Note: the PDK is modified. The flow below ran on ASAP7 with modified .lib files, in which the cells' delays, pin capacitances and power were randomly rescaled. The results are therefore not those of the original ASAP7. The other PDK files (.lef, .gds, wire RC) are unchanged.

### config.mk
export PLATFORM = asap7
export DESIGN_NAME = drp_responder_flat
export DESIGN_NICKNAME = d
export VERILOG_FILES = /design/src/rtl/drp_responder_if.sv /design/src/rtl/drp_responder.sv /design/src/flat_wrapper.sv
export SDC_FILE = /design/constraint.sdc
export NUM_CORES = 1
export LEC_CHECK = 0
export BUFFER_PORTS_ARGS = -buffer_cell BUFx2_ASAP7_75t_R
export CAP_MARGIN = 0
export CORE_MARGIN = 1.5
export CORE_UTILIZATION = 25
export CORNER = TC
export DETAILED_ROUTE_END_ITERATION = 10
export GPL_ROUTABILITY_DRIVEN = 0
export SLEW_MARGIN = 20
export SYNTH_ARGS = -nofsm -noshare
export SYNTH_HDL_FRONTEND = slang
export SYNTH_SLANG_ARGS = --single-unit
export TC_NLDM_LIB_FILES = /design/modified/asap7sc7p5t_AO_RVT_TT_nldm_211120.lib /design/modified/asap7sc7p5t_INVBUF_RVT_TT_nldm_220122.lib /design/modified/asap7sc7p5t_OA_RVT_TT_nldm_211120.lib /design/modified/asap7sc7p5t_SIMPLE_RVT_TT_nldm_211120.lib /design/modified/asap7sc7p5t_SEQ_RVT_TT_nldm_220123.lib
### constraint.sdc
# times in ps, capacitances in fF
create_clock -name CLK -period 390 [get_ports CLK]
set_input_delay 19.5 -clock CLK [delete_from_list [all_inputs] [get_ports CLK]]
set_output_delay 19.5 -clock CLK [all_outputs]
set_load 5 [all_outputs]
### src/rtl/drp_responder_if.sv
// DRP bus between the reconfiguration sequencer (master) and the PLL DRP target (slave).
// DEN/DWE/DADDR/DI travel towards the target; DO/DRDY travel back.
interface drp_responder_if;
    logic        DEN;
    logic        DWE;
    logic [4:0]  DADDR;
    logic [15:0] DI;
    logic [15:0] DO;
    logic        DRDY;

    modport master (
        output DEN,
        output DWE,
        output DADDR,
        output DI,
        input  DO,
        input  DRDY
    );

    modport slave (
        input  DEN,
        input  DWE,
        input  DADDR,
        input  DI,
        output DO,
        output DRDY
    );
endinterface

### src/rtl/drp_responder.sv
// drp_responder: PLL DRP target model.
// 32 x 16-bit register file answered with a DRDY pulse LAT cycles after the DEN sample, plus a
// LOCKED model that relocks LOCK_CYC cycles after RST_PLL (or RSTX) is released.
// Optional build macro DRP_RESP_ERRCHK_EN: builds the sticky ERR protocol checker (DEN while
// busy, write while the PLL is out of reset). Without it ERR is tied low.
module drp_responder #(
    parameter int unsigned LAT      = 4,
    parameter int unsigned LOCK_CYC = 64,
    parameter int unsigned CBW      = 8
) (
    input  logic           CLK,
    input  logic           RSTX,
    drp_responder_if.slave drp,
    input  logic           RST_PLL,
    output logic           LOCKED,
    output logic           ERR
);

    typedef enum logic [0:0] {StIdle, StBusy} state_e;

    localparam logic [3:0]     LatLoad  = 4'(LAT - 1);
    localparam logic [CBW-1:0] LockLoad = CBW'(LOCK_CYC);

    state_e         state_q, state_d;
    logic [3:0]     lat_cnt_q, lat_cnt_d;
    logic           req_we_q, req_we_d;
    logic [4:0]     req_addr_q, req_addr_d;
    logic [15:0]    req_data_q, req_data_d;
    logic           drdy_q, drdy_d;
    logic [15:0]    do_q, do_d;
    logic           commit;
    logic           accept;
    logic [15:0]    regs_q [32];

    logic [CBW-1:0] lock_cnt_q, lock_cnt_d;
    logic           locked_q, locked_d;

    // The DRDY cycle still counts as busy, so a new request is taken no earlier than the cycle
    // after DRDY; that also guarantees a write has committed before a following read samples.
    assign accept = drp.DEN && (state_q == StIdle) && !drdy_q;

    // Transaction FSM: accept, count down the latency, then complete with a DRDY pulse.
    always_comb begin
        state_d    = state_q;
        lat_cnt_d  = lat_cnt_q;
        req_we_d   = req_we_q;
        req_addr_d = req_addr_q;
        req_data_d = req_data_q;
        drdy_d     = 1'b0;
        do_d       = do_q;
        commit     = 1'b0;
        case (state_q)
            StIdle: begin
                if (accept) begin
                    req_we_d   = drp.DWE;
                    req_addr_d = drp.DADDR;
                    req_data_d = drp.DI;
                    lat_cnt_d  = LatLoad;
                    state_d    = StBusy;
                end
            end
            StBusy: begin
                if (lat_cnt_q == 4'd0) begin
                    drdy_d  = 1'b1;
                    state_d = StIdle;
                    if (req_we_q) begin
                        commit = 1'b1;
                    end else begin
                        do_d = regs_q[req_addr_q];
                    end
                end else begin
                    lat_cnt_d = lat_cnt_q - 4'd1;
                end
            end
            default: state_d = StIdle;
        endcase
    end

    // Transaction state and response registers.
    always_ff @(posedge CLK or negedge RSTX) begin
        if (!RSTX) begin
            state_q    <= StIdle;
            lat_cnt_q  <= 4'd0;
            req_we_q   <= 1'b0;
            req_addr_q <= 5'd0;
            req_data_q <= 16'h0000;
            drdy_q     <= 1'b0;
            do_q       <= 16'h0000;
        end else begin
            state_q    <= state_d;
            lat_cnt_q  <= lat_cnt_d;
            req_we_q   <= req_we_d;
            req_addr_q <= req_addr_d;
            req_data_q <= req_data_d;
            drdy_q     <= drdy_d;
            do_q       <= do_d;
        end
    end

    // Register file; a write lands in the same edge that raises DRDY.
    always_ff @(posedge CLK or negedge RSTX) begin
        if (!RSTX) begin
            for (int i = 0; i < 32; i++) begin
                regs_q[i] <= 16'h0000;
            end
        end else if (commit) begin
            regs_q[req_addr_q] <= req_data_q;
        end
    end

    // Lock model: RST_PLL reloads the counter; LOCKED rises on the edge the count reaches zero.
    always_comb begin
        lock_cnt_d = lock_cnt_q;
        locked_d   = locked_q;
        if (RST_PLL) begin
            lock_cnt_d = LockLoad;
            locked_d   = 1'b0;
        end else if (lock_cnt_q != '0) begin
            lock_cnt_d = lock_cnt_q - CBW'(1);
            if (lock_cnt_q == CBW'(1)) begin
                locked_d = 1'b1;
            end
        end else begin
            locked_d = 1'b1;
        end
    end

    // Lock counter and LOCKED flag.
    always_ff @(posedge CLK or negedge RSTX) begin
        if (!RSTX) begin
            lock_cnt_q <= LockLoad;
            locked_q   <= 1'b0;
        end else begin
            lock_cnt_q <= lock_cnt_d;
            locked_q   <= locked_d;
        end
    end

    assign drp.DO   = do_q;
    assign drp.DRDY = drdy_q;
    assign LOCKED   = locked_q;

`ifdef DRP_RESP_ERRCHK_EN
    logic busy_hit;
    logic err_q, err_d;

    assign busy_hit = drp.DEN && ((state_q == StBusy) || drdy_q);

    // Sticky checker: DEN while busy, or a write accepted with the PLL running.
    always_comb begin
        err_d = err_q;
        if (busy_hit || (accept && drp.DWE && !RST_PLL)) begin
            err_d = 1'b1;
        end
    end

    // ERR is only cleared by RSTX.
    always_ff @(posedge CLK or negedge RSTX) begin
        if (!RSTX) begin
            err_q <= 1'b0;
        end else begin
            err_q <= err_d;
        end
    end

    assign ERR = err_q;
`else
    assign ERR = 1'b0;
`endif

endmodule

### src/flat_wrapper.sv
// flat-port wrapper written by rule: the top's interface ports become plain ports
module drp_responder_flat 
#(
    parameter int unsigned LAT      = 4,
    parameter int unsigned LOCK_CYC = 64,
    parameter int unsigned CBW      = 8
)
  (CLK, RSTX, RST_PLL, LOCKED, ERR, drp_DEN, drp_DWE, drp_DADDR, drp_DI, drp_DO, drp_DRDY);
  drp_responder_if drp_i ();
  input  logic CLK;
  input  logic RSTX;
  input  logic RST_PLL;
  output logic LOCKED;
  output logic ERR;
  input wire logic [$bits(drp_i.DEN)-1:0] drp_DEN;
  input wire logic [$bits(drp_i.DWE)-1:0] drp_DWE;
  input wire logic [$bits(drp_i.DADDR)-1:0] drp_DADDR;
  input wire logic [$bits(drp_i.DI)-1:0] drp_DI;
  output wire logic [$bits(drp_i.DO)-1:0] drp_DO;
  output wire logic [$bits(drp_i.DRDY)-1:0] drp_DRDY;
  assign drp_i.DEN = drp_DEN;
  assign drp_i.DWE = drp_DWE;
  assign drp_i.DADDR = drp_DADDR;
  assign drp_i.DI = drp_DI;
  assign drp_DO = drp_i.DO;
  assign drp_DRDY = drp_i.DRDY;
  drp_responder #(.LAT(LAT), .LOCK_CYC(LOCK_CYC), .CBW(CBW)) u_core (.CLK(CLK), .RSTX(RSTX), .drp(drp_i), .RST_PLL(RST_PLL), .LOCKED(LOCKED), .ERR(ERR));
endmodule
### asap7_excerpts/config.mk
# Excerpt of asap7/config.mk
# The design's config.mk overrides what is set with ?=.
export DONT_USE_CELLS          = *x1p*_ASAP7* *xp*_ASAP7*
export DONT_USE_CELLS          += SDF* ICG*
export MIN_ROUTING_LAYER       ?= M2
export MIN_CLK_ROUTING_LAYER   ?= M4
export MAX_ROUTING_LAYER       ?= M7
### asap7_excerpts/tech.lef
# Excerpt of asap7/lef/asap7_tech_1x_201209.lef
LAYER M1
  TYPE ROUTING ;
  DIRECTION VERTICAL ;
  PITCH 0.036 ;
  WIDTH 0.018 ;
END M1
LAYER M2
  TYPE ROUTING ;
  DIRECTION HORIZONTAL ;
  WIDTH 0.018 ;
  PITCH 0.045 0.036 ;
END M2
LAYER M3
  TYPE ROUTING ;
  DIRECTION VERTICAL ;
  PITCH 0.036 ;
  WIDTH 0.018 ;
END M3
LAYER M4
  TYPE ROUTING ;
  DIRECTION HORIZONTAL ;
  PITCH 0.048 ;
  WIDTH 0.024 ;
END M4
LAYER M5
  TYPE ROUTING ;
  DIRECTION VERTICAL ;
  PITCH 0.048 ;
  WIDTH 0.024 ;
END M5
LAYER M6
  TYPE ROUTING ;
  DIRECTION HORIZONTAL ;
  PITCH 0.064 ;
  WIDTH 0.032 ;
END M6
LAYER M7
  TYPE ROUTING ;
  DIRECTION VERTICAL ;
  PITCH 0.064 ;
  WIDTH 0.032 ;
  TYPE ROUTING ;
  DIRECTION VERTICAL ;
END M7
# Excerpt of asap7/lef/asap7sc7p5t_28_R_1x_220121a.lef
SITE asap7sc7p5t
  CLASS CORE ;
  SIZE 0.054 BY 0.270 ;
END asap7sc7p5t
### asap7_excerpts/setRC.tcl
# Excerpt of asap7/setRC.tcl
# Resistance in kohm and capacitance in fF, per um of wire. Final timing uses extracted values instead.
set_layer_rc -layer M2 -resistance 4.62311E-02 -capacitance 1.84542E-01
set_layer_rc -layer M3 -resistance 3.63251E-02 -capacitance 1.53955E-01
set_layer_rc -layer M4 -resistance 2.03083E-02 -capacitance 1.89434E-01
set_layer_rc -layer M5 -resistance 1.93005E-02 -capacitance 1.71593E-01
set_layer_rc -layer M6 -resistance 1.18619E-02 -capacitance 1.76146E-01
set_layer_rc -layer M7 -resistance 1.25311E-02 -capacitance 1.47030E-01
set_wire_rc -signal -resistance 3.23151E-02 -capacitance 1.73323E-01
set_wire_rc -clock -resistance 5.13971E-02 -capacitance 1.44549E-01
### asap7_excerpts/modified/cells.lib
/* Modified .lib (not the original ASAP7 values) */
/* Excerpt of the modified library that the flow read. Cells: for some kinds of gate, the type with
   the most instances after synthesis of the first run. It also covers part of the worst setup path
   after synthesis of the first run. Some of that path's arcs have their delay table, with only the
   index points near the path's slews and loads. The other tables are samples, cut to their first
   index points. Units and nominal conditions, the same in each file, are given once. Everything
   else is left out. */
/* /design/modified/asap7sc7p5t_AO_RVT_TT_nldm_211120.lib (modified) */
library (asap7sc7p5t_AO_RVT_TT_nldm_211120) {
  delay_model : table_lookup;
  capacitive_load_unit (1,ff);
  leakage_power_unit : "1pW";
  time_unit : "1ps";
  voltage_unit : "1V";
  nom_voltage : 0.7;
  lu_table_template (delay_template_7x7_x1) {
    variable_1 : input_net_transition;
    variable_2 : total_output_net_capacitance;
  }
  power_lut_template (power_template_7x7_x1) {
    variable_1 : input_transition_time;
    variable_2 : total_output_net_capacitance;
  }
  cell (AOI21x1_ASAP7_75t_R) {
    area : 0.11664;
    leakage_power () {
      value : 166.316;
    }
    pin (Y) {
      direction : output;
      function : "(!A1 * !B) + (!A2 * !B)";
      max_capacitance : 23.04;
      timing () {
        related_pin : "A2";
        timing_sense : negative_unate;
        timing_type : combinational;
        cell_rise (delay_template_7x7_x1) {
          index_1 ("5, 10, 20, 40");
          index_2 ("0.36, 0.72");
          values ( \
            "8.72811, 10.1509", \
            "10.1029, 11.5085", \
            "12.3444, 13.9751", \
            "15.5176, 17.4996" \
          );
        }
      }
      internal_power () {
        related_pin : "B";
        when : "(!A1 * !A2)";
        rise_power (power_template_7x7_x1) {
          index_1 ("5, 10");
          index_2 ("0.36, 0.72, 1.44");
          values ( \
            "0.172487, 0.175171, 0.178446", \
            "0.16858, 0.171918, 0.174938" \
          );
        }
      }
    }
    pin (A1) {
      direction : input;
      capacitance : 1.66878;
      rise_capacitance : 1.64824;
      fall_capacitance : 1.66878;
    }
    pin (A2) {
      direction : input;
      capacitance : 1.44493;
      rise_capacitance : 1.44493;
      fall_capacitance : 1.4437;
    }
    pin (B) {
      direction : input;
      capacitance : 1.70156;
      rise_capacitance : 1.70156;
      fall_capacitance : 1.6986;
    }
  }
}
/* /design/modified/asap7sc7p5t_INVBUF_RVT_TT_nldm_220122.lib (modified) */
library (asap7sc7p5t_INVBUF_RVT_TT_nldm_211120) {
  lu_table_template (delay_template_7x7_x1) {
    variable_1 : input_net_transition;
    variable_2 : total_output_net_capacitance;
  }
  cell (BUFx2_ASAP7_75t_R) {
    area : 0.0729;
    leakage_power () {
      value : 246.931;
    }
    pin (Y) {
      direction : output;
      function : "A";
      max_capacitance : 92.16;
    }
    pin (A) {
      direction : input;
      capacitance : 0.796076;
      rise_capacitance : 0.796076;
      fall_capacitance : 0.796003;
    }
  }
  cell (BUFx3_ASAP7_75t_R) {
    area : 0.08748;
    pin (Y) {
      direction : output;
      function : "A";
      max_capacitance : 92.16;
      timing () {
        related_pin : "A";
        timing_sense : positive_unate;
        timing_type : combinational;
        cell_fall (delay_template_7x7_x1) {
          index_1 ("10, 20, 40");
          index_2 ("5.76, 11.52");
          values ( \
            "15.8103, 20.1475", \
            "18.1823, 22.4095", \
            "22.3716, 26.7249" \
          );
        }
      }
    }
    pin (A) {
      direction : input;
      capacitance : 0.938089;
      rise_capacitance : 0.938089;
      fall_capacitance : 0.938053;
    }
  }
  cell (INVx1_ASAP7_75t_R) {
    area : 0.04374;
    leakage_power () {
      value : 84.412;
    }
    pin (Y) {
      direction : output;
      function : "!A";
      max_capacitance : 46.08;
      timing () {
        related_pin : "A";
        timing_sense : negative_unate;
        timing_type : combinational;
        cell_rise (delay_template_7x7_x1) {
          index_1 ("5, 10");
          index_2 ("0.72, 1.44");
          values ( \
            "6.49272, 9.25077", \
            "8.1774, 10.9189" \
          );
        }
      }
    }
    pin (A) {
      direction : input;
      capacitance : 0.880298;
      rise_capacitance : 0.880298;
      fall_capacitance : 0.879899;
    }
  }
}
/* /design/modified/asap7sc7p5t_OA_RVT_TT_nldm_211120.lib (modified) */
library (asap7sc7p5t_OA_RVT_TT_nldm_211120) {
  lu_table_template (delay_template_7x7_x1) {
    variable_1 : input_net_transition;
    variable_2 : total_output_net_capacitance;
  }
  cell (OA21x2_ASAP7_75t_R) {
    area : 0.10206;
    leakage_power () {
      value : 323.636;
    }
    pin (Y) {
      direction : output;
      function : "(A1 * B) + (A2 * B)";
      max_capacitance : 92.16;
      timing () {
        related_pin : "A1";
        timing_sense : positive_unate;
        timing_type : combinational;
        cell_rise (delay_template_7x7_x1) {
          index_1 ("5, 10, 20");
          index_2 ("1.44, 2.88");
          values ( \
            "22.5073, 26.4426", \
            "24.1302, 28.0628", \
            "27.6625, 31.5354" \
          );
        }
      }
    }
    pin (A1) {
      direction : input;
      capacitance : 0.654527;
      rise_capacitance : 0.645631;
      fall_capacitance : 0.654527;
    }
    pin (A2) {
      direction : input;
      capacitance : 0.690171;
      rise_capacitance : 0.68903;
      fall_capacitance : 0.690171;
    }
    pin (B) {
      direction : input;
      capacitance : 0.675732;
      rise_capacitance : 0.675732;
      fall_capacitance : 0.666831;
    }
  }
}
/* /design/modified/asap7sc7p5t_SIMPLE_RVT_TT_nldm_211120.lib (modified) */
library (asap7sc7p5t_SIMPLE_RVT_TT_nldm_211120) {
  lu_table_template (delay_template_7x7_x1) {
    variable_1 : input_net_transition;
    variable_2 : total_output_net_capacitance;
  }
  power_lut_template (power_template_7x7_x1) {
    variable_1 : input_transition_time;
    variable_2 : total_output_net_capacitance;
  }
  cell (AND2x2_ASAP7_75t_R) {
    area : 0.08748;
    leakage_power () {
      value : 170.756;
    }
    pin (Y) {
      direction : output;
      function : "(A * B)";
      max_capacitance : 92.16;
      timing () {
        related_pin : "A";
        timing_sense : positive_unate;
        timing_type : combinational;
        cell_rise (delay_template_7x7_x1) {
          index_1 ("5, 10, 20");
          index_2 ("1.44, 2.88, 5.76");
          values ( \
            "15.5011, 18.3594, 23.3256", \
            "16.4673, 19.3171, 24.3024", \
            "18.3089, 21.1538, 26.1263" \
          );
        }
      }
      internal_power () {
        related_pin : "B";
        rise_power (power_template_7x7_x1) {
          index_1 ("5, 10, 20");
          index_2 ("1.44, 2.88");
          values ( \
            "0.192607, 0.201326", \
            "0.188887, 0.197511", \
            "0.182185, 0.18719" \
          );
        }
      }
    }
    pin (A) {
      direction : input;
      capacitance : 0.492993;
      rise_capacitance : 0.492993;
      fall_capacitance : 0.479505;
    }
    pin (B) {
      direction : input;
      capacitance : 0.536848;
      rise_capacitance : 0.536546;
      fall_capacitance : 0.536848;
    }
  }
  cell (NAND2x1_ASAP7_75t_R) {
    area : 0.08748;
    leakage_power () {
      value : 74.8131;
    }
    pin (Y) {
      direction : output;
      function : "(!A) + (!B)";
      max_capacitance : 46.08;
      timing () {
        related_pin : "A";
        timing_sense : negative_unate;
        timing_type : combinational;
        cell_rise (delay_template_7x7_x1) {
          index_1 ("5, 10");
          index_2 ("0.72, 1.44, 2.88");
          values ( \
            "8.92431, 11.4735, 16.4456", \
            "10.3995, 13.0324, 17.9879" \
          );
        }
      }
    }
    pin (A) {
      direction : input;
      capacitance : 1.42586;
      rise_capacitance : 1.42586;
      fall_capacitance : 1.37372;
    }
    pin (B) {
      direction : input;
      capacitance : 1.42608;
      rise_capacitance : 1.42393;
      fall_capacitance : 1.42608;
    }
  }
  cell (NOR2x1_ASAP7_75t_R) {
    area : 0.08748;
    leakage_power () {
      value : 135.404;
    }
    pin (Y) {
      direction : output;
      function : "(!A * !B)";
      max_capacitance : 46.08;
      timing () {
        related_pin : "A";
        timing_sense : negative_unate;
        timing_type : combinational;
        cell_rise (delay_template_7x7_x1) {
          index_1 ("5, 10, 20");
          index_2 ("0.72, 1.44, 2.88");
          values ( \
            "7.02708, 9.15136, 13.3362", \
            "8.16553, 10.3066, 14.5132", \
            "9.97305, 12.3555, 16.5847" \
          );
        }
      }
    }
    pin (A) {
      direction : input;
      capacitance : 1.4019;
      rise_capacitance : 1.34924;
      fall_capacitance : 1.4019;
    }
    pin (B) {
      direction : input;
      capacitance : 1.42405;
      rise_capacitance : 1.42405;
      fall_capacitance : 1.42059;
    }
  }
  cell (OR2x2_ASAP7_75t_R) {
    area : 0.08748;
    leakage_power () {
      value : 174.216;
    }
    pin (Y) {
      direction : output;
      function : "(A) + (B)";
      max_capacitance : 92.16;
      timing () {
        related_pin : "B";
        timing_sense : positive_unate;
        timing_type : combinational;
        cell_fall (delay_template_7x7_x1) {
          index_1 ("40, 80");
          index_2 ("1.44, 2.88, 5.76");
          values ( \
            "34.9294, 38.579, 44.5936", \
            "43.7378, 47.5503, 53.7549" \
          );
        }
      }
    }
    pin (A) {
      direction : input;
      capacitance : 0.582725;
      rise_capacitance : 0.569777;
      fall_capacitance : 0.582725;
    }
    pin (B) {
      direction : input;
      capacitance : 0.598879;
      rise_capacitance : 0.598879;
      fall_capacitance : 0.597493;
    }
  }
  cell (OR5x1_ASAP7_75t_R) {
    area : 0.11664;
    pin (Y) {
      direction : output;
      function : "(A) + (B) + (C) + (D) + (E)";
      max_capacitance : 46.08;
      timing () {
        related_pin : "E";
        timing_sense : positive_unate;
        timing_type : combinational;
        cell_fall (delay_template_7x7_x1) {
          index_1 ("10, 20");
          index_2 ("1.44, 2.88");
          values ( \
            "53.6036, 61.2537", \
            "55.5879, 63.2318" \
          );
        }
      }
    }
    pin (A) {
      direction : input;
      capacitance : 0.59416;
      rise_capacitance : 0.59416;
      fall_capacitance : 0.592592;
    }
    pin (B) {
      direction : input;
      capacitance : 0.540117;
      rise_capacitance : 0.526879;
      fall_capacitance : 0.540117;
    }
    pin (C) {
      direction : input;
      capacitance : 0.538207;
      rise_capacitance : 0.52459;
      fall_capacitance : 0.538207;
    }
    pin (D) {
      direction : input;
      capacitance : 0.538931;
      rise_capacitance : 0.525597;
      fall_capacitance : 0.538931;
    }
    pin (E) {
      direction : input;
      capacitance : 0.581836;
      rise_capacitance : 0.567535;
      fall_capacitance : 0.581836;
    }
  }
  cell (TIEHIx1_ASAP7_75t_R) {
    area : 0.04374;
    leakage_power () {
      value : 1.4117;
    }
    pin (H) {
      direction : output;
      function : "1";
    }
  }
  cell (XNOR2x2_ASAP7_75t_R) {
    area : 0.16038;
    leakage_power () {
      value : 395.017;
    }
    pin (Y) {
      direction : output;
      function : "(A * B) + (!A * !B)";
      max_capacitance : 92.16;
      timing () {
        related_pin : "A";
        timing_sense : positive_unate;
        timing_type : combinational;
        when : "B";
        cell_rise (delay_template_7x7_x1) {
          index_1 ("5, 10, 20");
          index_2 ("1.44, 2.88, 5.76");
          values ( \
            "24.1316, 28.2042, 35.1981", \
            "25.404, 29.476, 36.4713", \
            "27.8814, 31.9399, 38.9092" \
          );
        }
      }
    }
    pin (A) {
      direction : input;
      capacitance : 1.34226;
      rise_capacitance : 1.33638;
      fall_capacitance : 1.34226;
    }
    pin (B) {
      direction : input;
      capacitance : 1.29768;
      rise_capacitance : 1.29768;
      fall_capacitance : 1.15336;
    }
  }
}
/* /design/modified/asap7sc7p5t_SEQ_RVT_TT_nldm_220123.lib (modified) */
library (asap7sc7p5t_SEQ_RVT_TT_nldm_220123) {
  lu_table_template (delay_template_7x7) {
    variable_1 : input_net_transition;
    variable_2 : total_output_net_capacitance;
  }
  power_lut_template (passive_power_template_7x1) {
    variable_1 : input_transition_time;
  }
  cell (DFFASRHQNx1_ASAP7_75t_R) {
    area : 0.37908;
    leakage_power () {
      value : 320.296;
    }
    pin (QN) {
      direction : output;
      function : "IQN";
      max_capacitance : 46.08;
      timing () {
        related_pin : "CLK";
        timing_sense : non_unate;
        timing_type : rising_edge;
        cell_fall (delay_template_7x7) {
          index_1 ("5, 10");
          index_2 ("2.88, 5.76, 11.52");
          values ( \
            "75.9542, 91.1292, 115.554", \
            "77.9083, 93.0832, 117.513" \
          );
        }
      }
    }
    pin (CLK) {
      direction : input;
      capacitance : 0.541592;
      rise_capacitance : 0.541592;
      fall_capacitance : 0.539482;
      internal_power () {
        when : "(!D * !RESETN * !SETN * !QN)";
        rise_power (passive_power_template_7x1) {
          index_1 ("5, 10");
          values ( \
            "0.253663, 0.250903" \
          );
        }
      }
    }
    pin (D) {
      direction : input;
      capacitance : 0.657164;
      rise_capacitance : 0.657164;
      fall_capacitance : 0.653743;
    }
    pin (RESETN) {
      direction : input;
      capacitance : 0.865554;
      rise_capacitance : 0.865554;
      fall_capacitance : 0.862669;
    }
    pin (SETN) {
      direction : input;
      capacitance : 1.26296;
      rise_capacitance : 1.26037;
      fall_capacitance : 1.26296;
    }
    ff (IQN,IQNN) {
      clear : "!SETN";
      clocked_on : "CLK";
      next_state : "!D";
      preset : "!RESETN";
    }
  }
}
The following results are with the modified .lib, not the original.
; Cells and area after synthesis of the first run, for the excerpt's cell types
[synth_cell_usage]
columns = cell, count, total_area_um2
row1 = DFFASRHQNx1, 565, 214.180
row2 = AOI21x1, 380, 44.323
row3 = AND2x2, 235, 20.558
row4 = NAND2x1, 235, 20.558
row5 = INVx1, 210, 9.185
row6 = BUFx2, 203, 14.799
row7 = OA21x2, 177, 18.065
row8 = OR2x2, 69, 6.036
row9 = BUFx3, 54, 4.724
row10 = NOR2x1, 40, 3.499
row11 = OR5x1, 2, 0.233
row12 = XNOR2x2, 1, 0.160
row13 = TIEHIx1, 1, 0.044
row14 = types not in the excerpt (23), 710, 84.695
row15 = all cells, 2882, 441.060

; Worst setup path after synthesis of the first run, arc by arc
; OpenSTA, ideal clock, no wires.
[synth_launch]
kind = flip-flop to flip-flop
launch_clk_at_ps = 0.0
[synth_arcs]
columns = cell, arc, edge_in_out, input_slew_ps, load_fF, arc_delay_ps
row1 = DFFASRHQNx1, CLK -> QN, rise -> fall, 0.0, 6.59, 92.7
row2 = OR2x2, B -> Y, fall -> fall, 69.5, 1.16, 40.7
row3 = OR5x1, E -> Y, fall -> fall, 13.0, 1.91, 56.7
row4 = OR3x1, C -> Y, fall -> fall, 26.4, 0.94, 35.1
row5 = BUFx3, A -> Y, fall -> fall, 14.3, 9.68, 19.7
row6 = BUFx6f, A -> Y, fall -> fall, 16.9, 14.44, 18.1
row7 = AOI21x1, A2 -> Y, fall -> rise, 13.7, 0.66, 12.2
[synth_path_end]
arrival_ps = 275.2
required_time_ps = 360.0
setup_slack_ps = 84.8

The following results are with the modified .lib, not the original.
==> summary.md, run 1 <==
| Metric | Value |
|---|---|
| Leading cell type by number of instances after synthesis | `DFFASRHQNx1_ASAP7_75t_R` |
| First-pass detailed-route iteration total | `4` |
| Die outline area | `0.00203 sq mm` |
| Final count of pins violating max slew | `0` |
| Category of the worst setup path launch point | `flop` |
| Via/cell ratio | `8.15` |
| Synth Flop Type | `DFFASRHQNx1_ASAP7_75t_R` |
| Unrepaired setup endpoints after global routing | `false` |
| Violation count after the first detailed-routing iteration | `772` |
| Required time of the critical path | `439 ps` |
| Crit Path Class | `flop to flop` |
| Worst setup timing slack at the placement stage | `32.4 ps` |
| Period minus WS final | `393 ps` |
| Worst-margin pin slew | `261 ps` |
| Relative slew slack | `18.3%` |
| Routed vias | `31,900` |
| Final Hold Violating Endpoints | `0` |
| ANT nets after route | `0` |
| Number of remaining DRC errors | `0` |
| Total chip power | `0.00684 W` |
| Bufs on Longest Clock Path | `3` |
| Worst voltage drop across the vdd grid | `6.84 mV` |
| Top cell type's share of synthesized area | `48.6%` |
| Root buffer selected by CTS | `BUFx8_ASAP7_75t_R` |
| Core Footprint | `0.00176 sq mm` |
| Setup Skew | `14.7 ps` |
| Element type at the critical path end | `flop` |
| Y dimension of the die | `45.0 um` |
| Pint | `0.00320 W` |
| Sequential Power Share | `34.3%` |
| Count of state elements after synthesis | `565` |
| Share of cells above drive strength 1 | `28.1%` |
| Max-capacitance violation count | `0` |
| Port Buffers | `43` |
| Leakage dissipation | `501 nW` |
| Smallest setup slack after layout | `-3.34 ps` |
| Capture point of the critical path | `u_core.regs_q[239]` |
| M4 wire len | `1450 um` |
| Clock tree from TritonCTS | `done` |
| Sw Share | `53.2%` |
| Share of flip-flops with an asynchronous set or reset after synthesis | `100%` |
| First-pass GRT wire length | `18,100 um` |
| Routed length per instance | `3.25 um` |
| Die width | `45.0 um` |
| Total wire length after detailed routing | `12,700 um` |
| Most frequent cells after synthesis | `565 x DFFASRHQNx1_ASAP7_75t_R, 380 x AOI21x1_ASAP7_75t_R, 235 x AND2x2_ASAP7_75t_R, 235 x NAND2x1_ASAP7_75t_R, 223 x AND3x1_ASAP7_75t_R` |
| Number of instances resized during post-cts repair | `0` |
| Number of H-tree levels | `1` |
| Achievable frequency | `2540 MHz` |
| Overall global routing resource usage | `7.33%` |
| Cells after synthesis | `2,882` |
| Pin count of the biggest net entering global routing | `103` |
| Proportion of power drawn by the clock network | `15.9%` |
| Std-Cell Rows | `155` |
| Netlist cell types | `36` |
| Sequential area share after synthesis | `48.6%` |
| Synthesis-to-finish area growth | `11.5%` |
| Clock network latency to the later pin of the worst-skew pair | `82 ps` |
| Sinks on Clock Net | `565` |
| Failing checks | `setup timing` |
| Number of antenna cells inserted | `0` |
| Largest cells by area after synthesis | `DFFASRHQNx1_ASAP7_75t_R 49%, AOI21x1_ASAP7_75t_R 10%, AND2x2_ASAP7_75t_R 4.7%` |
| Worst hold margin | `4.06 ps` |
| Inserted Clock Buffers | `26` |
| Combinational share of power | `49.8%` |
| Hpwl dp | `8380 um` |
| Power per Cell Area | `13,900 mW/mm^2` |
| Worst Path Arrival | `443 ps` |
| Setup violation total in the final timing report | `4` |
| Sw power | `0.00364 W` |
| Area leader, netlist | `DFFASRHQNx1_ASAP7_75t_R` |
| Vias in the first global route | `26,400` |
| R2r setup slk | `-3 ps` |
| Layout Nets | `3,527` |
| Status | `finished, violations left` |
| Clock-pin transition on the worst setup and hold timing paths | `26 ps` |
| M2 wire length | `4770 um` |
| Critical Path Source | `u_core.lat_cnt_q[1]` |
| Number of warnings printed during yosys synthesis | `1` |
| M3 routed WL | `6290 um` |
| Worst hold path type | `input pin to flop` |
| Global-route congestion overflow total | `0` |
| Synthesized area | `441 sq um` |
| Max Used Layer | `M6` |
| Reg2reg end | `u_core.regs_q[239]` |
| Starting density of the core | `25.1%` |
| Largest fanout on the critical path | `65` |
| Mean Syn Cell Area | `0.153 sq um` |
| Count of boundary I/O pins | `45` |
| Worst r2r path cells | `5` |
| Origin of the critical flop-to-flop path | `u_core.lat_cnt_q[1]` |
| Post-route clock period utilization | `101%` |
## power groups by stage
stage                     logic, W  registers (W)  clock network, W
after CTS                  0.00338        0.00235           0.00109
final                      0.00341        0.00235           0.00109
after detailed placement   0.00333        0.00238                 0
after global routing       0.00353        0.00237           0.00114
after floorplan            0.00258        0.00236                 0
after global placement     0.00332        0.00237                 0
## worst max-delay path: stages (launching register included)
cell                     delay [ps]
DFFASRHQNx1_ASAP7_75t_R          86
AND4x1_ASAP7_75t_R               54
AND4x1_ASAP7_75t_R               35
BUFx10_ASAP7_75t_R               19
AND2x2_ASAP7_75t_R               66
OA21x2_ASAP7_75t_R               44
## cell usage in the layout, fill, tap and decap left out, drive strengths merged, types with 16 or more instances in the layout
master       n
AND2       237
AND3       223
AO21        41
AO22        32
AO221       39
AO222       63
AO31        26
AOI21      380
BUF        336
DFFASRHQN  565
INV        227
NAND2      239
NOR2        40
OA21       177
OA211       39
OA31        16
OAI21      142
OR2         69
OR3         23
OR4         20
TIEHI      565
## metal layers
layer,vias to the layer above,track usage (%)
M1,10500,-
M2,19000,18.3
M3,2244,15.1
M4,133,1.53
M5,2,0.712
M6,0,0
M7,-,0
## worst min-delay path by stage
stage                           from                    end  slack [ps]  cells after the start
after floorplan                 RSTX   u_core.lock_cnt_q[6]         -11                      0
after global placement          RSTX     u_core.regs_q[300]          19                      1
after CTS                    RST_PLL   u_core.lock_cnt_q[1]           2                      7
after detailed placement        RSTX     u_core.regs_q[300]          19                      1
after global routing      drp_DI[14]  u_core.req_data_q[14]         0.9                      7
final                     drp_DI[14]  u_core.req_data_q[14]           4                      7
## layout make-up
| type | instances | area [sq um] |
|---|---|---|
| Inverter | 213 | 9.46 |
| Tie cell | 566 | 24.8 |
| Clock inverter | 15 | 1.44 |
| Fill cell | 7612 | 1260 |
| Sequential cell | 565 | 214 |
| Timing Repair Buffer | 304 | 26.6 |
| Multi-Input combinational cell | 1825 | 195 |
| Clock buffer | 32 | 9.16 |
| Tap cell | 388 | 11.3 |
## metrics by stage
step	instance area, sq um	instances	util (%)	TNS [ps]
3_3_place_gp	472	3744	26.9	0
6_report	492	3908	28.0	-8.53
4_1_cts	491	3905	28.0	0
5_1_grt	492	3908	28.0	0
3_5_place_dp	472	3744	26.9	0
2_1_floorplan	466	3446	-	0
## kinds of logic (layout without fill, tap and decap cells)
kind of cell	count (synthesis)	after routing	share of synthesized area (%)
compound gates	956	956	26.7
simple gates	867	867	17.4
flops	565	565	48.6
buf+inv	490	564	7.24
other cells	2	566	0.0198
xor+xnor	2	2	0.0727
## what timing repair did
action / CTS / global route
hold buffers: 114 / 1
setup buffers: 0 / 1
hold endpoints to repair: 400 / 1
setup endpoints to repair: 0 / 2
## sequential cells by signal, summed over array words and instances, names as in the netlist
signal,flops
u_core.LOCKED,1
u_core.drp.DO,16
u_core.drp.DRDY,1
u_core.lat_cnt_q,4
u_core.lock_cnt_q,8
u_core.regs_q,512
u_core.req_addr_q,5
u_core.req_data_q,16
u_core.req_we_q,1
u_core.state_q,1
Power figures use the tool's default switching activity.
==> run 2, diff against run 1 <==
Clock period 390 ps to 501 ps, I/O delays scaled along.
The following results are with the modified .lib, not the original.
==> run 2 against run 1 <==
Net effect: the run ends with slew limit unresolved; clock power decreased by 25%; final area decreased by 1.4%; worst setup slack improved by 44 ps; critical path type unchanged; largest power group unchanged.
==> summary.md, run 2 (synthesized netlist as in run 1, its figures left out) <==
| Metric | Value |
|---|---|
| Highest-count cells in the layout ignoring fill and taps | `565 x DFFASRHQNx1_ASAP7_75t_R, 565 x TIEHIx1_ASAP7_75t_R, 380 x AOI21x1_ASAP7_75t_R` |
| Period minus WS final | `461 ps (+67.2 ps)` |
| Sinks on Clock Net | `565 (unchanged)` |
| Non-filler instance count after layout | `3,826 (-2.1%)` |
| Die width | `45.0 um (unchanged)` |
| Pint | `0.00245 W (-23%)` |
| Die outline area | `0.00203 sq mm (unchanged)` |
| Count of boundary I/O pins | `45 (unchanged)` |
| Final count of pins violating max slew | `27 (+27)` |
| Required time of the critical path | `546 ps (+107 ps)` |
| Area of the multi-input gates | `195 sq um (unchanged)` |
| Chain of cells forming the critical path | `BUFx10, BUFx24, INVx6, BUFx3, AND3x1, AO222x2, AO22x1, OA31x2` |
| Core Footprint | `0.00176 sq mm (unchanged)` |
| First-pass detailed-route iteration total | `5 (+1)` |
| Number of H-tree levels | `1 (unchanged)` |
| Buffering stage count on the worst path with inverters included | `4 (+3)` |
| Max reg flops | `512 (unchanged)` |
| Max-capacitance violation count | `0 (unchanged)` |
| Number of instances resized during post-cts repair | `0 (unchanged)` |
| Worst-margin pin slew | `327 ps (+65.6 ps)` |
| Pin count of the biggest net entering global routing | `125 (+21%)` |
| Y dimension of the die | `45.0 um (unchanged)` |
| Cells after DPL | `3,688 (-1.5%)` |
| Achievable frequency | `2170 MHz (-15%)` |
| Starting density of the core | `25.1% (unchanged)` |
| Reg with most FFs | `u_core.regs_q` |
| Sequential Power Share | `34.9% (+0.6 points)` |
| Overall global routing resource usage | `7.34% (about the same)` |
| Bufs on Longest Clock Path | `3 (unchanged)` |
| Worst hold margin | `4.48 ps (+0.419 ps)` |
| Register area | `214 sq um (unchanged)` |
| Vias in the first global route | `25,900 (-2.2%)` |
| Routed length per instance | `3.33 um (+2.4%)` |
| Category of the worst setup path launch point | `flop` |
| Failing checks | `slew limit` |
| Clock tree from TritonCTS | `done` |
| Worst hold path type | `input pin to asynchronous set/reset pin` |
| Global-route congestion overflow total | `0 (unchanged)` |
| Leakage dissipation | `482 nW (-3.9%)` |
| Share of cells above drive strength 1 | `26.4% (-1.7 points)` |
| Inserted Clock Buffers | `25 (-3.8%)` |
| Violation count after the first detailed-routing iteration | `889 (+15%)` |
| Number of antenna cells inserted | `0 (unchanged)` |
| Status | `finished, violations left` |
| Worst voltage drop across the vdd grid | `4.69 mV (-31%)` |
| Clock-pin transition on the worst setup and hold timing paths | `20 ps (-7 ps)` |
| Proportion of power drawn by the clock network | `15.6% (-0.3 points)` |
| ANT nets after route | `0 (unchanged)` |
| Relative slew slack | `-2.19% (-20 points)` |
| Routed vias | `31,700 (-0.62%)` |
| Final Hold Violating Endpoints | `0 (unchanged)` |
| Filler cells | `7,511 (-1.3%)` |
| Layout Nets | `3,447 (-2.3%)` |
| Power per Cell Area | `10,800 mW/mm^2 (-22%)` |
| Synthesis-to-finish area growth | `9.97%` |
| Fin Setup TNS | `0 ps (+8.53 ps)` |
| Crit Path Class | `flop to flop` |
| Setup Skew | `11.8 ps (-2.92 ps)` |
| WP depth | `8 (+3)` |
| Element type at the critical path end | `flop` |
| Total chip power | `0.00526 W (-23%)` |
| Sw power | `0.00281 W (-23%)` |
| Unrepaired setup endpoints after global routing | `false` |
| Setup violation total in the final timing report | `0 (-4)` |
| First-pass GRT wire length | `18,000 um (-0.43%)` |
| Sw Share | `53.4% (+0.17 points)` |
| Via/cell ratio | `8.28 (+1.5%)` |
| Number of remaining DRC errors | `0 (unchanged)` |
| Max stage delay on crit path | `81 ps (-5 ps)` |
| Largest fanout on the critical path | `91 (+40%)` |
| Post-route clock period utilization | `91.9% (-8.9 points)` |
| Total wire length after detailed routing | `12,700 um (+0.27%)` |
| Root buffer selected by CTS | `BUFx8_ASAP7_75t_R` |
| Cell type group with the largest total delay on the critical path | `buffers and inverters` |
| Hpwl dp | `8110 um (-3.2%)` |
| Port Buffers | `43 (unchanged)` |
| Worst r2r path cells | `8 (+3)` |
| Worst Path Arrival | `506 ps (+63 ps)` |
| Combinational share of power | `49.5% (-0.3 points)` |
| Clock network latency to the later pin of the worst-skew pair | `74 ps (-8 ps)` |
| Std-Cell Rows | `155 (unchanged)` |
| Slowest CP cell | `DFFASRHQNx1_ASAP7_75t_R` |
## run 2: cell types whose count changed in the layout (fill, tap and decap cells not counted)
cell / previous run / this run
INVx5_ASAP7_75t_R: 0 / 1
BUFx10_ASAP7_75t_R: 2 / 6
BUFx3_ASAP7_75t_R: 115 / 69
INVx2_ASAP7_75t_R: 6 / 2
INVx13_ASAP7_75t_R: 1 / 0
BUFx24_ASAP7_75t_R: 3 / 5
BUFx16f_ASAP7_75t_R: 23 / 22
BUFx6f_ASAP7_75t_R: 28 / 13
INVx4_ASAP7_75t_R: 2 / 3
BUFx2_ASAP7_75t_R: 159 / 136
## run 2: final cells by class
class,instances,share of cell area [%]
sequential,565,44.2
timing repair buffer,225,4.19
multi-input combinational,1825,40.2
tap,388,2.33
inverter,213,1.95
tie,566,5.10
clock inverter,12,0.243
clock buffer,32,1.84
## run 2: timing repair
item,4_1_cts,5_1_grt
hold buffers,91,0
setup buffers,0,0
hold endpoints to repair,224,0
endpoints found under the setup margin,0,0
## run 2: worst paths after layout
path / end / start / slack [ps]
max reg2reg: u_core.drp.DO[1] / u_core.req_addr_q[1] / 40
min in group CLK: u_core.lock_cnt_q[1] / RST_PLL / 7
min reg2reg: u_core.regs_q[439] / u_core.regs_q[439] / 66
max: u_core.drp.DO[1] / u_core.req_addr_q[1] / 40
min: u_core.drp.DO[0] / RSTX / 4
max in group asynchronous: u_core.lock_cnt_q[6] / RSTX / 282
## run 2: stage by stage
step	setup WS, ps	util [%]	instance area, sq um
after CTS	70.6	27.5	484
after global routing	36.0	27.6	485
after detailed placement	79.0	26.6	467
after floorplan	196	-	466
after global placement	78.7	26.6	467
final	40.5	27.6	485
## run 2: per-layer routing
layer  vias up  routed length, um  global-route usage [%]
M1       10300                  -                       -
M4         169               1490                    1.71
M5           2                254                   0.893
M2       18800               4680                    17.9
M7           -                  0                       0
M3        2326               6310                    15.2
M6           0                  0                       0
## run 2: worst reg2reg max path, stage delays in order, from the launching register on
cell and delay, ps:
DFFASRHQNx1_ASAP7_75t_R 81, BUFx10_ASAP7_75t_R 23, BUFx24_ASAP7_75t_R 24, INVx6_ASAP7_75t_R 70, BUFx3_ASAP7_75t_R 50, AND3x1_ASAP7_75t_R 78
AO222x2_ASAP7_75t_R 47, AO22x1_ASAP7_75t_R 28, OA31x2_ASAP7_75t_R 29
## run 2: power groups by stage
| stage | sequential, W | combinational (W) | clock, W |
|---|---|---|---|
| 6_report | 0.00184 | 0.00260 | 0.000821 |
| 5_1_grt | 0.00186 | 0.00268 | 0.000859 |
| 4_1_cts | 0.00184 | 0.00257 | 0.000824 |
| 3_5_place_dp | 0.00186 | 0.00254 | 0 |
| 3_3_place_gp | 0.00186 | 0.00253 | 0 |
| 2_1_floorplan | 0.00184 | 0.00201 | 0 |
==> run 3, diff against run 2 <==
Settings changed: CORE_ASPECT_RATIO set to 0.5.
The following results are with the modified .lib, not the original.
==> run 3 against run 2 <==
Net effect: the run now ends clean; die area is 0.76% higher; wire length down 1.0%; clock power up 14%; register-to-register slack about the same; critical path type unchanged.
==> summary.md, run 3 (synthesized netlist as in run 1, its figures left out) <==
| Metric | Value |
|---|---|
| Status | `finished, final reports clean` |
| Std-Cell Rows | `109 (-30%)` |
| Routed length per instance | `3.35 um (+0.50%)` |
| Bufs on Longest Clock Path | `3 (unchanged)` |
| Crit Path Class | `flop to flop` |
| Worst hold path type | `input pin to asynchronous set/reset pin` |
| Relative slew slack | `21.2% (+23 points)` |
| Inserted Clock Buffers | `26 (+4.0%)` |
| Total wire length after detailed routing | `12,600 um (-1.0%)` |
| Post-CTS Setup Bufs | `0 (unchanged)` |
| Core Footprint | `0.00175 sq mm (-0.53%)` |
| Worst-margin pin slew | `252 ps (-74.8 ps)` |
| M4 demand-to-capacity share in global routing | `1.69% (-0.018 points)` |
| Worst r2r path cells | `5 (-3)` |
| Via/cell ratio | `8.40 (+1.5%)` |
| Overall global routing resource usage | `7.16% (-0.17 points)` |
| ANT nets after route | `0 (unchanged)` |
| Final count of pins violating max slew | `0 (-100%)` |
| Sw Share | `52.2% (-1.1 points)` |
| Worst Path Arrival | `498 ps (-8 ps)` |
| Fin Setup TNS | `0 ps (unchanged)` |
| Pint | `0.00257 W (+5.0%)` |
| Final Hold Violating Endpoints | `0 (unchanged)` |
| M3 Track Usage GR | `15.0% (-0.12 points)` |
| Period minus WS final | `460 ps (-0.770 ps)` |
| M2 Track Usage GR | `17.1% (-0.82 points)` |
| Clock-pin transition on the worst setup and hold timing paths | `13 ps (-7 ps)` |
| Post-CTS Hold Buffers | `85 (-6.6%)` |
| Root buffer selected by CTS | `BUFx16f_ASAP7_75t_R` |
| First-pass GRT wire length | `18,000 um (about the same)` |
| Achievable frequency | `2170 MHz (+0.17%)` |
| Number of remaining DRC errors | `0 (unchanged)` |
| Sw power | `0.00281 W (+0.30%)` |
| Largest fanout on the critical path | `62 (-32%)` |
| Category of the worst setup path launch point | `flop` |
| Die width | `62.4 um (+39%)` |
| Clock tree from TritonCTS | `done` |
| Number of antenna cells inserted | `0 (unchanged)` |
| Combinational share of power | `48.5% (-1.0 points)` |
| Required time of the critical path | `540 ps (-7 ps)` |
| Clock network latency to the later pin of the worst-skew pair | `66 ps (-9 ps)` |
| Filler cells | `7,394 (-1.6%)` |
| Reg with most FFs | `u_core.regs_q` |
| Count of boundary I/O pins | `45 (unchanged)` |
| Pin count of the biggest net entering global routing | `102 (-18%)` |
| Sequential Power Share | `34.0% (-0.9 points)` |
| Violation count after the first detailed-routing iteration | `758 (-15%)` |
| Number of H-tree levels | `1 (unchanged)` |
| Leakage dissipation | `490 nW (+1.7%)` |
| Unrepaired setup endpoints after global routing | `false` |
| Highest-count cells in the layout ignoring fill and taps | `565 x DFFASRHQNx1_ASAP7_75t_R, 565 x TIEHIx1_ASAP7_75t_R, 380 x AOI21x1_ASAP7_75t_R` |
| Sinks on Clock Net | `565 (unchanged)` |
| Proportion of power drawn by the clock network | `17.4% (+1.8 points)` |
| Global route hottest layer | `M2` |
| First-pass detailed-route iteration total | `4 (-1)` |
| Share of cells above drive strength 1 | `26.4% (+0.043 points)` |
| Hpwl dp | `7930 um (-2.2%)` |
| Worst voltage drop across the vdd grid | `6.30 mV (+34%)` |
| Power per Cell Area | `11,100 mW/mm^2 (+2.3%)` |
| Setup Skew | `12.3 ps (+0.530 ps)` |
| Max-capacitance violation count | `0 (unchanged)` |
| Max reg flops | `512 (unchanged)` |
| Post-Route Utilization | `27.8% (+0.21 points)` |
| Post-route clock period utilization | `91.8% (-0.15 points)` |
| Vias in the first global route | `26,700 (+3.3%)` |
| Setup violation total in the final timing report | `0 (unchanged)` |
| Starting density of the core | `25.3% (+0.14 points)` |
| Global-route congestion overflow total | `0 (unchanged)` |
| Y dimension of the die | `32.7 um (-27%)` |
| Element type at the critical path end | `flop` |
| Port Buffers | `43 (unchanged)` |
| Synthesis-to-finish area growth | `10.2%` |
| Layout Nets | `3,446 (-0.029%)` |
| Routed vias | `31,700 (-0.0063%)` |
| Die outline area | `0.00204 sq mm (+0.76%)` |
==> run 3: worst paths after layout <==
path	from	endpoint	slack, ps
min in group CLK	drp_DWE	u_core.req_we_q	9
max in group asynchronous	RSTX	u_core.regs_q[278]	402
min	RSTX	u_core.lock_cnt_q[6]	7
max	u_core.req_addr_q[1]	u_core.regs_q[2]	41
max reg2reg	u_core.req_addr_q[1]	u_core.regs_q[2]	41
min reg2reg	u_core.regs_q[52]	u_core.regs_q[52]	66
==> run 3: through the flow <==
| step | hold WS (ps) | total power (W) | cell area, sq um | setup WS, ps | instances |
|---|---|---|---|---|---|
| floorplan | -5.08 | 0.00384 | 466 | 196 | 3446 |
| detailed placement | 34.9 | 0.00440 | 466 | 76.8 | 3633 |
| finish | 6.76 | 0.00539 | 486 | 41.2 | 3769 |
| global placement | 33.3 | 0.00438 | 466 | 85.4 | 3633 |
| global route | 2.19 | 0.00553 | 486 | 51.6 | 3769 |
| CTS | 2.40 | 0.00535 | 485 | 79.1 | 3766 |
==> run 3: power by group through the flow <==
stage / logic (W) / clock network, W / registers (W)
final: 0.00262 / 0.000940 / 0.00183
after global routing: 0.00270 / 0.000979 / 0.00185
after CTS: 0.00257 / 0.000943 / 0.00184
after detailed placement: 0.00254 / 0 / 0.00186
after global placement: 0.00253 / 0 / 0.00185
after floorplan: 0.00201 / 0 / 0.00184
==> run 3: area by class of cell <==
| type | instances | area (sq um) | area share (%) |
|---|---|---|---|
| Tap cell | 329 | 9.59 | 1.97 |
| Clock inverter | 18 | 1.56 | 0.321 |
| Multi-Input combinational cell | 1825 | 195 | 40.1 |
| Sequential cell | 565 | 214 | 44.1 |
| Inverter | 213 | 9.46 | 1.95 |
| Timing Repair Buffer | 223 | 19.8 | 4.08 |
| Clock buffer | 30 | 11.8 | 2.42 |
| Tie cell | 566 | 24.8 | 5.09 |
==> run 3: metal layers <==
| layer | vias up | wire, um | part of all wire, % |
|---|---|---|---|
| M7 | - | 0 | 0 |
| M6 | 0 | 0 | 0 |
| M5 | 0 | 246 | 2.0 |
| M4 | 143 | 1580 | 13 |
| M3 | 2407 | 6310 | 50 |
| M2 | 18800 | 4470 | 35 |
| M1 | 10300 | - | - |
==> run 3: critical path, stage by stage, from the launching register on <==
cell and delay (ps):
DFFASRHQNx1_ASAP7_75t_R 83, BUFx10_ASAP7_75t_R 27, NOR2x1_ASAP7_75t_R 73, AND2x2_ASAP7_75t_R 58, AND3x1_ASAP7_75t_R 81, OA21x2_ASAP7_75t_R 45
